==> config.mk <==
export PLATFORM = ihp-sg13g2
export DESIGN_NAME = nn_inference_sequencer
export DESIGN_NICKNAME = d
export VERILOG_FILES = /design/src/rtl/nn_inference_sequencer.sv
export SDC_FILE = /design/constraint.sdc
export NUM_CORES = 1
export LEC_CHECK = 0
export ABC_AREA = 1
export BUFFER_PORTS_ARGS = -buffer_cell sg13g2_buf_4
export CAP_MARGIN = 15
export CELL_PAD_IN_SITES_DETAIL_PLACEMENT = 0
export CELL_PAD_IN_SITES_GLOBAL_PLACEMENT = 2
export CORE_AREA = 17 17 96 99
export CTS_BUF_LIST = sg13g2_buf_4 sg13g2_buf_8
export DETAILED_ROUTE_END_ITERATION = 10
export DIE_AREA = 0 0 113 116
export GPL_ROUTABILITY_DRIVEN = 0
export GPL_TIMING_DRIVEN = 0
export PLACE_DENSITY_LB_ADDON = 0.1
export SLEW_MARGIN = 20
export SYNTH_ARGS = -nofsm -noshare
export SYNTH_HDL_FRONTEND = slang
export SYNTH_SLANG_ARGS = --single-unit
export TNS_END_PERCENT = 5
==> constraint.sdc <==
create_clock -name clk -period 2.8 [get_ports clk]
set_input_delay 0.28 -clock clk [delete_from_list [all_inputs] [get_ports clk]]
set_output_delay 0.28 -clock clk [all_outputs]
set_load 0.005 [all_outputs]
==> src/rtl/nn_inference_sequencer.sv <==
// Inference-pass sequencer: clears every stage, walks the layer stages in order, runs argmax,
// and latches the winning digit. A per-stage watchdog aborts a hung pass with a sticky error.
module nn_inference_sequencer #(
    parameter int LAYER_NB = 3,
    parameter int WIDTH    = 4,
    parameter int TIMEOUT  = 1000,
    parameter int TO_W     = 10
) (
    input  logic                clk,
    input  logic                reset,
    input  logic                start,
    input  logic [LAYER_NB-1:0] layer_done,
    input  logic                max_done,
    input  logic [WIDTH-1:0]    max_digit,
    output logic                stage_clear,
    output logic [LAYER_NB-1:0] layer_enable,
    output logic                max_enable,
    output logic                busy,
    output logic [WIDTH-1:0]    digit,
    output logic                result_valid,
    output logic                error,
    output logic [2:0]          state_dbg
);

    localparam int K_W = (LAYER_NB > 1) ? $clog2(LAYER_NB) : 1;
    localparam logic [K_W-1:0]      K_LAST   = K_W'(LAYER_NB - 1);
    localparam logic [TO_W-1:0]     CNT_LAST = TO_W'(TIMEOUT - 1);
    localparam logic [LAYER_NB-1:0] ONE_HOT0 = LAYER_NB'(1);

    typedef enum logic [2:0] {
        IDLE  = 3'd0,
        CLEAR = 3'd1,
        RUN   = 3'd2,
        MAX   = 3'd3,
        DONE  = 3'd4,
        FAULT = 3'd5
    } state_t;

    state_t              state_q, state_d;
    logic [K_W-1:0]      k_q, k_d;
    logic [TO_W-1:0]     cnt_q, cnt_d;
    logic [WIDTH-1:0]    digit_q, digit_d;
    logic                error_q, error_d;
    logic                stage_clear_q, stage_clear_d;
    logic [LAYER_NB-1:0] layer_enable_q, layer_enable_d;
    logic                max_enable_q, max_enable_d;
    logic                busy_q, busy_d;
    logic                result_valid_q, result_valid_d;

    // Stage handshake: an enable is held until the stage's done flag is sampled high at a
    // rising edge; that edge moves the enable to the next stage with no gap and no overlap.
    // Done flags are level signals that stay high until the stage is cleared, so only the
    // flag of the currently enabled stage is ever looked at.
    always_comb begin
        state_d = state_q;
        k_d     = k_q;
        cnt_d   = cnt_q;
        digit_d = digit_q;
        error_d = error_q;
        case (state_q)
            IDLE: begin
                if (start) begin
                    error_d = 1'b0;
                    state_d = CLEAR;
                end
            end
            CLEAR: begin
                k_d     = '0;
                cnt_d   = '0;
                state_d = RUN;
            end
            RUN: begin
                if (layer_done[k_q]) begin
                    cnt_d = '0;
                    if (k_q == K_LAST) begin
                        state_d = MAX;
                    end else begin
                        k_d = k_q + 1'b1;
                    end
                end else if (cnt_q == CNT_LAST) begin
                    state_d = FAULT;
                end else begin
                    cnt_d = cnt_q + 1'b1;
                end
            end
            MAX: begin
                if (max_done) begin
                    digit_d = max_digit;
                    state_d = DONE;
                end else if (cnt_q == CNT_LAST) begin
                    state_d = FAULT;
                end else begin
                    cnt_d = cnt_q + 1'b1;
                end
            end
            DONE: begin
                state_d = IDLE;
            end
            FAULT: begin
                error_d = 1'b1;
                state_d = IDLE;
            end
            default: begin
                state_d = IDLE;
            end
        endcase
    end

    // Outputs are decoded from the next state so the registered copies line up with the state.
    always_comb begin
        stage_clear_d  = (state_d == CLEAR);
        layer_enable_d = '0;
        if (state_d == RUN) begin
            layer_enable_d = ONE_HOT0 << k_d;
        end
        max_enable_d   = (state_d == MAX);
        busy_d         = (state_d == CLEAR) || (state_d == RUN) ||
                         (state_d == MAX)   || (state_d == DONE);
        result_valid_d = (state_d == DONE);
    end

    always_ff @(posedge clk or posedge reset) begin
        if (reset) begin
            state_q        <= IDLE;
            k_q            <= '0;
            cnt_q          <= '0;
            digit_q        <= '0;
            error_q        <= 1'b0;
            stage_clear_q  <= 1'b0;
            layer_enable_q <= '0;
            max_enable_q   <= 1'b0;
            busy_q         <= 1'b0;
            result_valid_q <= 1'b0;
        end else begin
            state_q        <= state_d;
            k_q            <= k_d;
            cnt_q          <= cnt_d;
            digit_q        <= digit_d;
            error_q        <= error_d;
            stage_clear_q  <= stage_clear_d;
            layer_enable_q <= layer_enable_d;
            max_enable_q   <= max_enable_d;
            busy_q         <= busy_d;
            result_valid_q <= result_valid_d;
        end
    end

    assign stage_clear  = stage_clear_q;
    assign layer_enable = layer_enable_q;
    assign max_enable   = max_enable_q;
    assign busy         = busy_q;
    assign digit        = digit_q;
    assign result_valid = result_valid_q;
    assign error        = error_q;
    assign state_dbg    = state_q;

endmodule

* After elaboration in Yosys (flattened, before gate mapping)
Cells that the tools add are included.
** Storage, ports and cells
- Bits of input ports :: 11
- Bits in registers :: 27
** Cells by class
- Equality and inequality tests :: 12
- Multiplexer cells :: 18
- Magnitude comparators :: 1
- Shift operators :: 1
- Add/sub/neg operators :: 2
- Reductions and logical operators :: 9
** Operator list (number)
- 2-to-1 mux 10 bit :: 3
- one-hot mux 10 bit (3 select lines) :: 1
- 2-to-1 mux 3 bit :: 6
- equality test 3 x 2 -> 1 bit, second input constant :: 4
- one-hot mux 3 bit (4 select lines) :: 1
- adder 10 x 1 -> 10 bit, second input constant :: 1
- equality test 10 bit, second input constant :: 1
- equality test 3 x 1 -> 1 bit, second input constant :: 2
- equality test 3 bit, second input constant :: 2
- AND reduction 2 bit :: 3
- 2-to-1 mux 2 bit :: 2
- != test 2 bit, second input constant :: 2
- one-hot mux 2 bit (2 select lines) :: 1
- zero test 3 bit :: 1
- logical OR 1 bit :: 3
- less-than comparator 2 x 3 -> 1 bit, second input constant :: 1
- nonzero test 3 bit :: 1
- << shifter 1 x 2 -> 3 bit, first input constant :: 1
- adder 2 x 1 -> 2 bit, second input constant :: 1
- binary-select mux 1 bit (select 2 bit) :: 1
- equality test 2 bit, second input constant :: 1
- 2-to-1 mux 1 bit :: 2
- one-hot mux 1 bit (2 select lines) :: 1
- nonzero test 2 bit :: 1

* Depth between registers and ports, before layout
Gate-level depths: netlist of the first run.
- Word-level depth :: 8
- Depth in mapped cells :: 11
- Mapped depth without buffers :: 10

* Worst setup path before layout of the first run
OpenSTA, ideal clock, no wires.
- Path type :: register -> register
- Start point :: reg state_q[0] (netlist: state_dbg[0])
- End point :: reg cnt_q[6]
- Setup time :: 0.118 ns
- Path buffers :: 1
- Stages on the path, launching flop included :: 12
- Path slack :: 1.720 ns
- Clock period less this slack :: 1.080 ns
- Data required time :: 2.682 ns
- Arrival :: 0.962 ns
- Cell sequence :: dfrbpq_1 inv_2 nor2_2 nand3_1 buf_4 o21ai_1 nor2_2 inv_2 nor2b_2 nand2_2 nand2_2 nor2_2
** Between the ends
- Word-level cells in the longest chain between the ends :: 3
- Elaborated cells on any way between the ends :: 7
- Classes of those cells :: eq/ne (4); mux (1); reduce/logical (2)
** Ends and longest elaborated chain
- start, declared :: RTL line 39 : state_t state_q, state_d;
- start signal, assigned :: RTL line 135 : state_q <= state_d;
- equality test 3 x 2 -> 1 bit / equality test 3 x 1 -> 1 bit (equally long branches) :: RTL line 60 : case (state_q)
- != test 2 bit (no source line) / nonzero test 3 bit (equally long branches)
- AND reduction 2 bit (no source line)
- end signal, assigned :: RTL line 137 : cnt_q <= cnt_d;
- end, declared :: RTL line 41 : logic [TO_W-1:0] cnt_q, cnt_d;
Parallel ways exist; a longest one is shown, timed or not.
A chain may end at the register's enable or synchronous reset.

* Worst setup path after layout of the first run
- Start point :: reg state_q[1] (netlist: state_dbg[1])
- End point :: reg cnt_q[7]
The elaborated chain is that of the path after synthesis.

==> flow_summary.yaml, run 1 <==
run_status:
  outcome: "complete, no violations"
clocking:
  cts.path.max_buffers: 2
  cts.sinks: 27
  cts_resized: 0
  cts_made_buffers: 5
  cts-root-buf: "buf_4"
  clkTransAtPathRegs_ps: 50
  clock_latency_ps: 190
  cts_tree: "built"
  post-cts-setup-buffers: 0
  htree_levels: 2
  cts_hold_buf: 0
logic_synthesis:
  netlist_top_cells_area: "dfrbpq_1 (57%), nand2_1 (6.3%), inv_1 (5.6%), nor3_1 (5.5%), nand3_1 (3.9%)"
  synth_cells: 142
  syn_nets: 153
  yosysWarnings: 1
  synth.distinct_cells: 22
  syn_avg_cell_area_um2: 16.3
  synth_seq_cells: 27
  yosysTopAreaCell: "dfrbpq_1"
  netlist_area_mm2: 0.00231
  synth_top_area_share_pct: 57.2
  seq_area_frac_synth_pct: 57.2
placement:
  dp_hpwl_um: 3170
  port_buffers: 25
  post-place-ws_ps: 1470
  placed_area_mm2: 0.00271
sta:
  setup_viol: 0
  period_share_pct: 47.3
  hold_violations: 0
  max_freq_mhz: 755
  worst_pin_slew_ps: 390
  tns_ps: 0
  finalClockSkew_ps: 4.78
  slew_headroom_pct: 84.5
  min_period_ps: 1320
  fanout_violations: 0
  maxSlewViolCount: 0
  grt_setup_unrepaired: "false"
  worst_slack_ps: 1480
setup_path:
  cpMostUsedCell: "inv_2"
  cp_num_buf_inv: 2
  cp_max_fo: 7
  arrival_ps: 1400
  endpoint_kind: "register"
  path_delay_family: "simple AND/OR/NAND/NOR gates"
  max_stage_delay_ps: 270
  crit_path_start_kind: "register"
  critical_path_class: "reg2reg"
  critical_path_required_ps: 2880
  critPathSlowestCell: "o21ai_1"
  worstPathCellList: "inv_2 > nor3_2 > o21ai_1 > nor2_2 > inv_2 > nor2b_2 > nand2_2 > a21oi_2"
global_routing:
  grt_pass1_wl_um: 6700
  grt_pass1_vias: 1097
  grt_overflow_total: 0
  globalRoutemetal4Util_pct: 0
  grt_busiest_layer: "Metal2"
  antenna_found_initial: 0
  grt_util_metal3_pct: 8.04
  grt_start_max_net_pins: 9
  grt_use_metal2_pct: 10.5
  grtUsageTotal_pct: 4.60
detailed_routing:
  num_vias: 1026
  vias_per_cell: 5.76
  drt_pass1_iterations: 4
  drtIter0Drc: 41
  ant_nets: 0
  wl_per_cell_um: 22.6
  drt-total-wl_um: 4030
  drc: 0
cells_and_area:
  final_area_mm2: 0.00279
  n_antenna_cell: 0
  drive_above_1_share_pct: 24.2
  fin_nets: 190
  fin_util_pct: 44.7
  areaGrowthSynthToFinish_pct: 20.6
die:
  start_util_pct: 37.0
  ioPinCount: 26
  core_mm2: 0.00625
  n_tap_cell: 0
  die-area_mm2: 0.0131
  rows: 21
  die_w_um: 113
  fp.dieH_um: 116
pwr:
  ir_drop_uv: 2940
  p_leak_nw: 228
  power_density_mw_per_mm2: 446
min_path:
  hold_path_class: "in2reg"
run:
  drv_cap: 0
-- flip-flops by register name, indices dropped and copies added, names as in the netlist --
name,count
max_enable,1
busy,1
state_dbg,3
cnt_q,10
stage_clear,1
result_valid,1
k_q,2
error,1
digit,4
layer_enable,3
-- synth_stat cells --
cell type	number
dfrbpq_1	27
inv_1	24
nand2_1	20
nor3_1	14
nand3_1	10
nor2_1	10
a21oi_1	7
o21ai_1	5
mux2_1	4
inv_2	3
nor2_2	3
nor2b_1	3
nand2_2	2
nand4_1	2
a21o_1	1
a21oi_2	1
a22oi_1	1
buf_4	1
nor2b_2	1
nor3_2	1
nor4_2	1
xnor2_1	1
-- kinds of logic (layout without fill, tap and decap cells) --
kind of cell,after synthesis,after routing,synth area share [%]
and+or+nand+nor,67,67,25.5
buffers and inverters,28,64,7.22
DFF,27,27,57.2
AOI/OAI and AO/OA,15,15,6.35
muxes,4,4,3.14
xor gates and xnor gates,1,1,0.627
-- placed cells by master (no fill, tap or decap) --
master / count
buf_4: 31
dfrbpq_1: 27
inv_1: 25
nand2_1: 20
nor3_1: 14
nand3_1: 10
nor2_1: 10
a21oi_1: 7
o21ai_1: 5
buf_1: 5
mux2_1: 4
inv_2: 3
nor2_2: 3
nor2b_1: 3
nand4_1: 2
nand2_2: 2
nor3_2: 1
nor4_2: 1
a21o_1: 1
a22oi_1: 1
xnor2_1: 1
nor2b_2: 1
a21oi_2: 1
-- area by class of cell --
class / instances / area, µm²
inverter: 27 / 152
fill: 389 / 3460
clock buffer: 5 / 72.6
sequential: 27 / 1320
multi-input combinational: 87 / 824
clock inverter: 1 / 5.44
timing repair buffer: 30 / 399
buffer: 1 / 14.5
-- layer usage --
metal / part of all wire (%) / routed length, µm
Metal4: 0.99 / 40
Metal5: 0.17 / 7
Metal3: 47 / 1910
Metal2: 51 / 2070
-- where the power goes --
| group | internal, mW | switching, mW | total [mW] |
|---|---|---|---|
| combinational | 0.171 | 0.203 | 0.374 |
| clock | 0.0673 | 0.0830 | 0.150 |
| sequential | 0.672 | 0.0477 | 0.719 |
-- stage by stage --
step,hold slack [ps],power (mW),std cells
after floorplan,272,0.939,142
after global placement,281,1.10,167
after detailed placement,284,1.11,172
after CTS,272,1.26,178
after global routing,263,1.33,178
final,279,1.24,178
-- path summary, 6_finish.rpt --
path	start	endpoint	slack [ps]	depth (start not counted)
setup / recovery	state_dbg[1]$_DFF_PP0_	cnt_q[7]$_DFFE_PP0P_	1480	8
hold / removal	max_digit[0]	digit[0]$_DFFE_PP0P_	280	2
setup reg to reg	state_dbg[1]$_DFF_PP0_	cnt_q[7]$_DFFE_PP0P_	1480	8
hold reg to reg	error$_DFFE_PP0P_	error$_DFFE_PP0P_	300	2
max in group asynchronous	reset	layer_enable[2]$_DFF_PP0_	2110	4
min in group asynchronous	reset	state_dbg[2]$_DFF_PP0_	580	4
Power figures use the tool's default switching activity.
==> run 2, diff against run 1 <==
CORE_AREA = 17 17 98 101   (was 17 17 96 99)
DIE_AREA = 0 0 115 118   (was 0 0 113 116)
clock period = 1.3 ns   (was 2.8 ns; I/O delays follow)
==> run 2 against run 1 <==
Global-route usage shrank 0.18 points. Routed wire length up 0.32%. Critical path type unchanged. Hold slack worse by 150 ps. Critical endpoint is now cnt_q[9]$_DFFE_PP0P_. Non-clock buffer count up 9. Maximum frequency is 13% higher. Register-to-register slack got worse by 1300 ps. Design area increased by 3.3%. Cell count is 5.1% higher. Clock power rose by 110%. Power up 120%. Sequential power is 120% higher.
==> flow_summary.yaml, run 2 (same netlist as run 1, synthesis figures left out) <==
cells_and_area:
  largest_reg_flops: 10
  regMostFlops: "cnt_q"
  fin_util_pct: 45.0
  drive_above_1_share_pct: 27.3
  final_area_mm2: 0.00288
  final_cell_mix: "buf_4 (32), inv_1 (24), dfrbpq_1 (24)"
  fin_nets: 199
  fin_cells: 187
  multi_input_area_um2: 831
  n_antenna_cell: 0
  nFillCells: 404
  areaGrowthSynthToFinish_pct: 24.5
  final_common_cell: "buf_4"
  seqCellArea_mm2: 0.00133
die:
  n_tap_cell: 0
  rows: 21
  die_w_um: 115
  fp.dieH_um: 118
  core_mm2: 0.00640
  ioPinCount: 26
  die-area_mm2: 0.0136
  start_util_pct: 36.1
detailed_routing:
  drt-total-wl_um: 4040
  route.metal3.wl_um: 2040
  vias_per_cell: 5.56
  wl_per_cell_um: 21.6
  ant_nets: 0
  metal2Wirelength_um: 1990
  num_vias: 1039
  drc: 0
  drtIter0Drc: 27
  dr_wl_metal4_um: 11
  drt_pass1_iterations: 4
sta:
  maxSlewViolCount: 0
  tns_ps: 0
  worst_pin_slew_ps: 262
  fanout_violations: 0
  setup_viol: 0
  worst_slack_ps: 127
  period_share_pct: 90.2
  finalClockSkew_ps: 2.73
  slew_headroom_pct: 89.5
  grt_setup_unrepaired: "false"
  max_freq_mhz: 852
  hold_violations: 0
  min_period_ps: 1170
placement:
  placed_area_mm2: 0.00271
  port_buffers: 25
  post-place-ws_ps: -13.4
  dp_hpwl_um: 3190
  placed_cells: 172
setup_path:
  critical_path_class: "reg2reg"
  cp_max_fo: 5
  endpoint_kind: "register"
  crit_path_start_kind: "register"
  arrival_ps: 1250
  critical_path_required_ps: 1380
run_status:
  outcome: "complete, no violations"
pwr:
  ir_drop_uv: 11200
  p_leak_nw: 233
  power_density_mw_per_mm2: 947
global_routing:
  grt_overflow_total: 0
  grtUsageTotal_pct: 4.42
  antenna_found_initial: 0
  grt_pass1_wl_um: 6620
  grt_pass1_vias: 1113
  grt_start_max_net_pins: 9
min_path:
  hold_path_class: "in2reg"
clocking:
  htree_levels: 2
  cts.sinks: 27
  cts-root-buf: "buf_4"
  clkTransAtPathRegs_ps: 50
  clock_latency_ps: 190
  cts_tree: "built"
  cts.path.max_buffers: 2
  cts_made_buffers: 5
run:
  drv_cap: 0
[run 2: cell types whose count changed in the layout (fill, tap and decap cells not counted), sizes merged]
cell | previous run | this run
buf | 36 | 45
[run 2: final cells by class]
| class | instances | area share [%] |
|---|---|---|
| clock inverters | 1 | 0.189 |
| flip-flops and latches | 27 | 46.1 |
| inverters | 27 | 5.35 |
| clock buffers | 5 | 2.52 |
| repair buffers | 39 | 16.5 |
| plain buffers | 1 | 0.504 |
| multi-input cells | 87 | 28.8 |
[run 2: what timing repair did]
item,CTS,global route
hold endpoints to repair,0,0
hold buffers,0,0
setup endpoints to repair,2,8
pin swaps,1,5
setup buffers,2,7
gates resized for setup,0,6
[run 2: path summary, 6_finish.rpt]
check,slack (ps),start,depth (start not counted),endpoint
max,130,state_dbg[1]$_DFF_PP0_,8,cnt_q[9]$_DFFE_PP0P_
min,130,max_digit[0],2,digit[0]$_DFFE_PP0P_
max reg2reg,130,state_dbg[1]$_DFF_PP0_,8,cnt_q[9]$_DFFE_PP0P_
min reg2reg,290,error$_DFFE_PP0P_,2,error$_DFFE_PP0P_
max in group asynchronous,770,reset,4,cnt_q[0]$_DFFE_PP0P_
min in group asynchronous,420,reset,4,state_dbg[1]$_DFF_PP0_
[run 2: report_power, final]
group	internal [mW]	total (mW)	switching, mW
combinational	0.407	0.858	0.451
clock	0.145	0.318	0.173
sequential	1.45	1.55	0.0994
total	2.01	2.73	0.723
[run 2: layer usage]
layer	up-vias	part of all wire (%)	GRT usage (%)
Metal4	0	0.27	0
Metal2	465	49	9.73
Metal5	-	0	0
Metal1	570	-	-
Metal3	4	50	8.05
[run 2: stage by stage]
| stage | hold slack (ps) | power (mW) |
|---|---|---|
| floorplan | 261 | 2.02 |
| global placement | 282 | 2.37 |
| detailed placement | 284 | 2.38 |
| CTS | 120 | 2.73 |
| global route | 116 | 2.91 |
| finish | 129 | 2.73 |
[run 2: critical path, cell delays in order (launching register included)]
cell      delay [ps]
dfrbpq_2         220
inv_2             50
nor3_2           140
buf_1            100
o21ai_1          130
buf_1            120
nor4_2           130
xnor2_1          120
nor2_1            50
==> run 3, diff against run 2 <==
ABC_AREA = 0   (was 1)
CORE_AREA = 17 17 94 97   (was 17 17 98 101)
DIE_AREA = 0 0 111 114   (was 0 0 115 118)
HOLD_SLACK_MARGIN = 0.08   (was not set)
clock period = 1.4 ns   (was 1.3 ns; I/O delays follow)
==> run 3 against run 2 <==
Clock power is 6.3% lower. Cell count decreased by 12%. Worst setup slack worse by 1.3 ps. Synthesized area hardly changed. Largest cell class unchanged. Power fell by 4.2%. Flip-flop and latch count is the same. Core utilization up 4.4 points. Die area down 6.8%. Maximum frequency is 7.9% lower. Design area fell by 1.1%. Routed wire length grew 1.3%. Sequential share of layout area is 0.34 points higher.
==> flow_summary.yaml, run 3 <==
detailed_routing:
  ant_nets: 0
  drc: 0
  metal2Wirelength_um: 2200
  top_layer: "Metal4"
  vias_per_cell: 5.96
  drt-total-wl_um: 4090
  drtIter0Drc: 57
  route.metal3.wl_um: 1810
  wl_per_cell_um: 25.0
  dr_wl_metal4_um: 86
  num_vias: 978
  drt_pass1_iterations: 4
setup_path:
  crit-reg2reg-launch: "state_dbg[0]$_DFF_PP0_"
  timing.rr.end: "cnt_q[9]$_DFFE_PP0P_"
  arrival_ps: 1360
  rr_worst_depth: 9
  max_stage_delay_ps: 210
  cp_max_fo: 8
  r2r_slack_ps: 130
  critical_path_class: "reg2reg"
  worstPathCellList: "buf_8 > buf_2 > nor2_1 > a221oi_1 > nor2b_2 > buf_2 > buf_2 > nor2_1 > mux2_1"
  cpMostUsedCell: "buf_2"
  endpoint_kind: "register"
  critPathSlowestCell: "dfrbpq_1"
  critPathLaunch: "state_dbg[0]$_DFF_PP0_"
  crit_path_start_kind: "register"
  critical_path_required_ps: 1480
  crit_end: "cnt_q[9]$_DFFE_PP0P_"
logic_synthesis:
  synth_common_cells: "dfrbpq_1 (27), nor2_1 (15), nand2_1 (9)"
  synthFlopType: "dfrbpq_1"
  synth_cells: 121
  syn_nets: 132
  seq_area_frac_synth_pct: 57.2
  netlist_top_cells_area: "dfrbpq_1 (57%), mux2_1 (6.3%), nor2_1 (4.7%), a21oi_1 (3.1%), nand2_1 (2.8%)"
  syn_avg_cell_area_um2: 19.1
  yosysWarnings: 1
  yosysTopAreaCell: "dfrbpq_1"
  synth_seq_cells: 27
  netlist_area_mm2: 0.00231
  yosysMostFrequentCell: "dfrbpq_1"
  synth.distinct_cells: 29
  synth_top_area_share_pct: 57.2
cells_and_area:
  fin_util_pct: 49.4
  fin_nets: 176
  n_antenna_cell: 0
  final_area_mm2: 0.00285
  nFillCells: 338
  largest_reg_flops: 10
  drive_above_1_share_pct: 26.2
  areaGrowthSynthToFinish_pct: 23.2
  regMostFlops: "cnt_q"
  final_common_cell: "buf_4"
  final_cell_mix: "buf_4 (30), dfrbpq_1 (27), nor2_1 (15)"
run_status:
  outcome: "complete, no violations"
sta:
  min_period_ps: 1270
  max_freq_mhz: 785
  setup_viol: 0
  maxSlewViolCount: 0
  fanout_violations: 0
  worst_pin_slew_ps: 358
  grt_setup_unrepaired: "false"
  slew_headroom_pct: 85.7
  tns_ps: 0
  period_share_pct: 91.0
  finalClockSkew_ps: 4.06
  hold_violations: 0
clocking:
  cts.sinks: 27
  clkTransAtPathRegs_ps: 50
  cts_hold_buf: 0
  cts_tree: "built"
  cts.path.max_buffers: 2
  htree_levels: 2
  clock_latency_ps: 200
  cts_made_buffers: 5
  cts-root-buf: "buf_4"
placement:
  placed_area_mm2: 0.00272
  dp_hpwl_um: 3140
  port_buffers: 25
global_routing:
  grt_overflow_total: 0
  grtUsageTotal_pct: 4.99
  grt_pass1_vias: 1024
  antenna_found_initial: 0
  grt_pass1_wl_um: 6690
  grt_start_max_net_pins: 9
die:
  start_util_pct: 40.1
  die_w_um: 111
  core_mm2: 0.00577
  n_tap_cell: 0
  die-area_mm2: 0.0127
  rows: 20
  ioPinCount: 26
  fp.dieH_um: 114
pwr:
  power_density_mw_per_mm2: 917
  ir_drop_uv: 6590
  p_leak_nw: 199
min_path:
  hold_path_class: "in2reg"
run:
  drv_cap: 0
[run 3: worst min path at each step]
| stage | depth (start not counted) | end | start | slack (ps) |
|---|---|---|---|---|
| 5_1_grt | 2 | digit[3]$_DFFE_PP0P_ | max_digit[3] | 120 |
| 3_5_place_dp | 2 | error$_DFFE_PP0P_ | error$_DFFE_PP0P_ | 300 |
| 6_report | 2 | digit[3]$_DFFE_PP0P_ | max_digit[3] | 140 |
| 2_1_floorplan | 1 | stage_clear$_DFF_PP0_ | start | 270 |
| 4_1_cts | 2 | digit[3]$_DFFE_PP0P_ | max_digit[3] | 130 |
| 3_3_place_gp | 2 | error$_DFFE_PP0P_ | error$_DFFE_PP0P_ | 290 |
[run 3: logic make-up after synthesis]
group / count (synthesis) / synth area share [%]
flops: 27 / 57.2
mux: 8 / 6.28
simple gates: 57 / 23.5
compound gates: 14 / 6.59
buf+inv: 10 / 3.30
xor+xnor: 5 / 3.14
[run 3: power breakdown]
part,total (mW),internal [mW],switching (mW)
logic,0.859,0.462,0.397
clock network,0.298,0.134,0.163
registers,1.46,1.35,0.107
total,2.61,1.95,0.667
[run 3: final cells by class]
class                           instances  area [µm²]  share of cell area, %
Sequential cell                        27        1320                   46.4
Clock inverter                          1        5.44                  0.191
Clock buffer                            5        72.6                   2.55
Multi-Input combinational cell         84         916                   32.2
Timing Repair Buffer                   37         455                   16.0
Buffer                                  2        32.7                   1.15
Inverter                                8        43.5                   1.53
[run 3: worst max-delay path, delay by kind of cell, from the launching register on]
kind                   cells  cell delay, ps
flip-flops                 1             210
AND/OR/NAND/NOR            3             290
buffers and inverters      4             430
multiplexers               1             110
AO/OA/AOI/OAI              1             140
[run 3: through the flow]
step	std cells	hold slack [ps]	total power [mW]	worst slack [ps]
6_report	164	138	2.61	126
5_1_grt	164	121	2.78	5.09
2_1_floorplan	121	266	1.94	276
3_3_place_gp	146	288	2.24	152
3_5_place_dp	152	297	2.28	-98.4
4_1_cts	161	130	2.61	41.3
[run 3: layer usage]
metal,vias to the layer above,track usage (%)
Metal2,434,13.0
Metal5,-,0
Metal4,0,0
Metal3,17,7.71
Metal1,527,-
[run 3: what timing repair did]
| action | in CTS | in global routing |
|---|---|---|
| setup buffers | 3 | 3 |
| pin swaps | 2 | 1 |
| endpoints found under the setup margin | 6 | 4 |
| resized for setup | 2 | 1 |
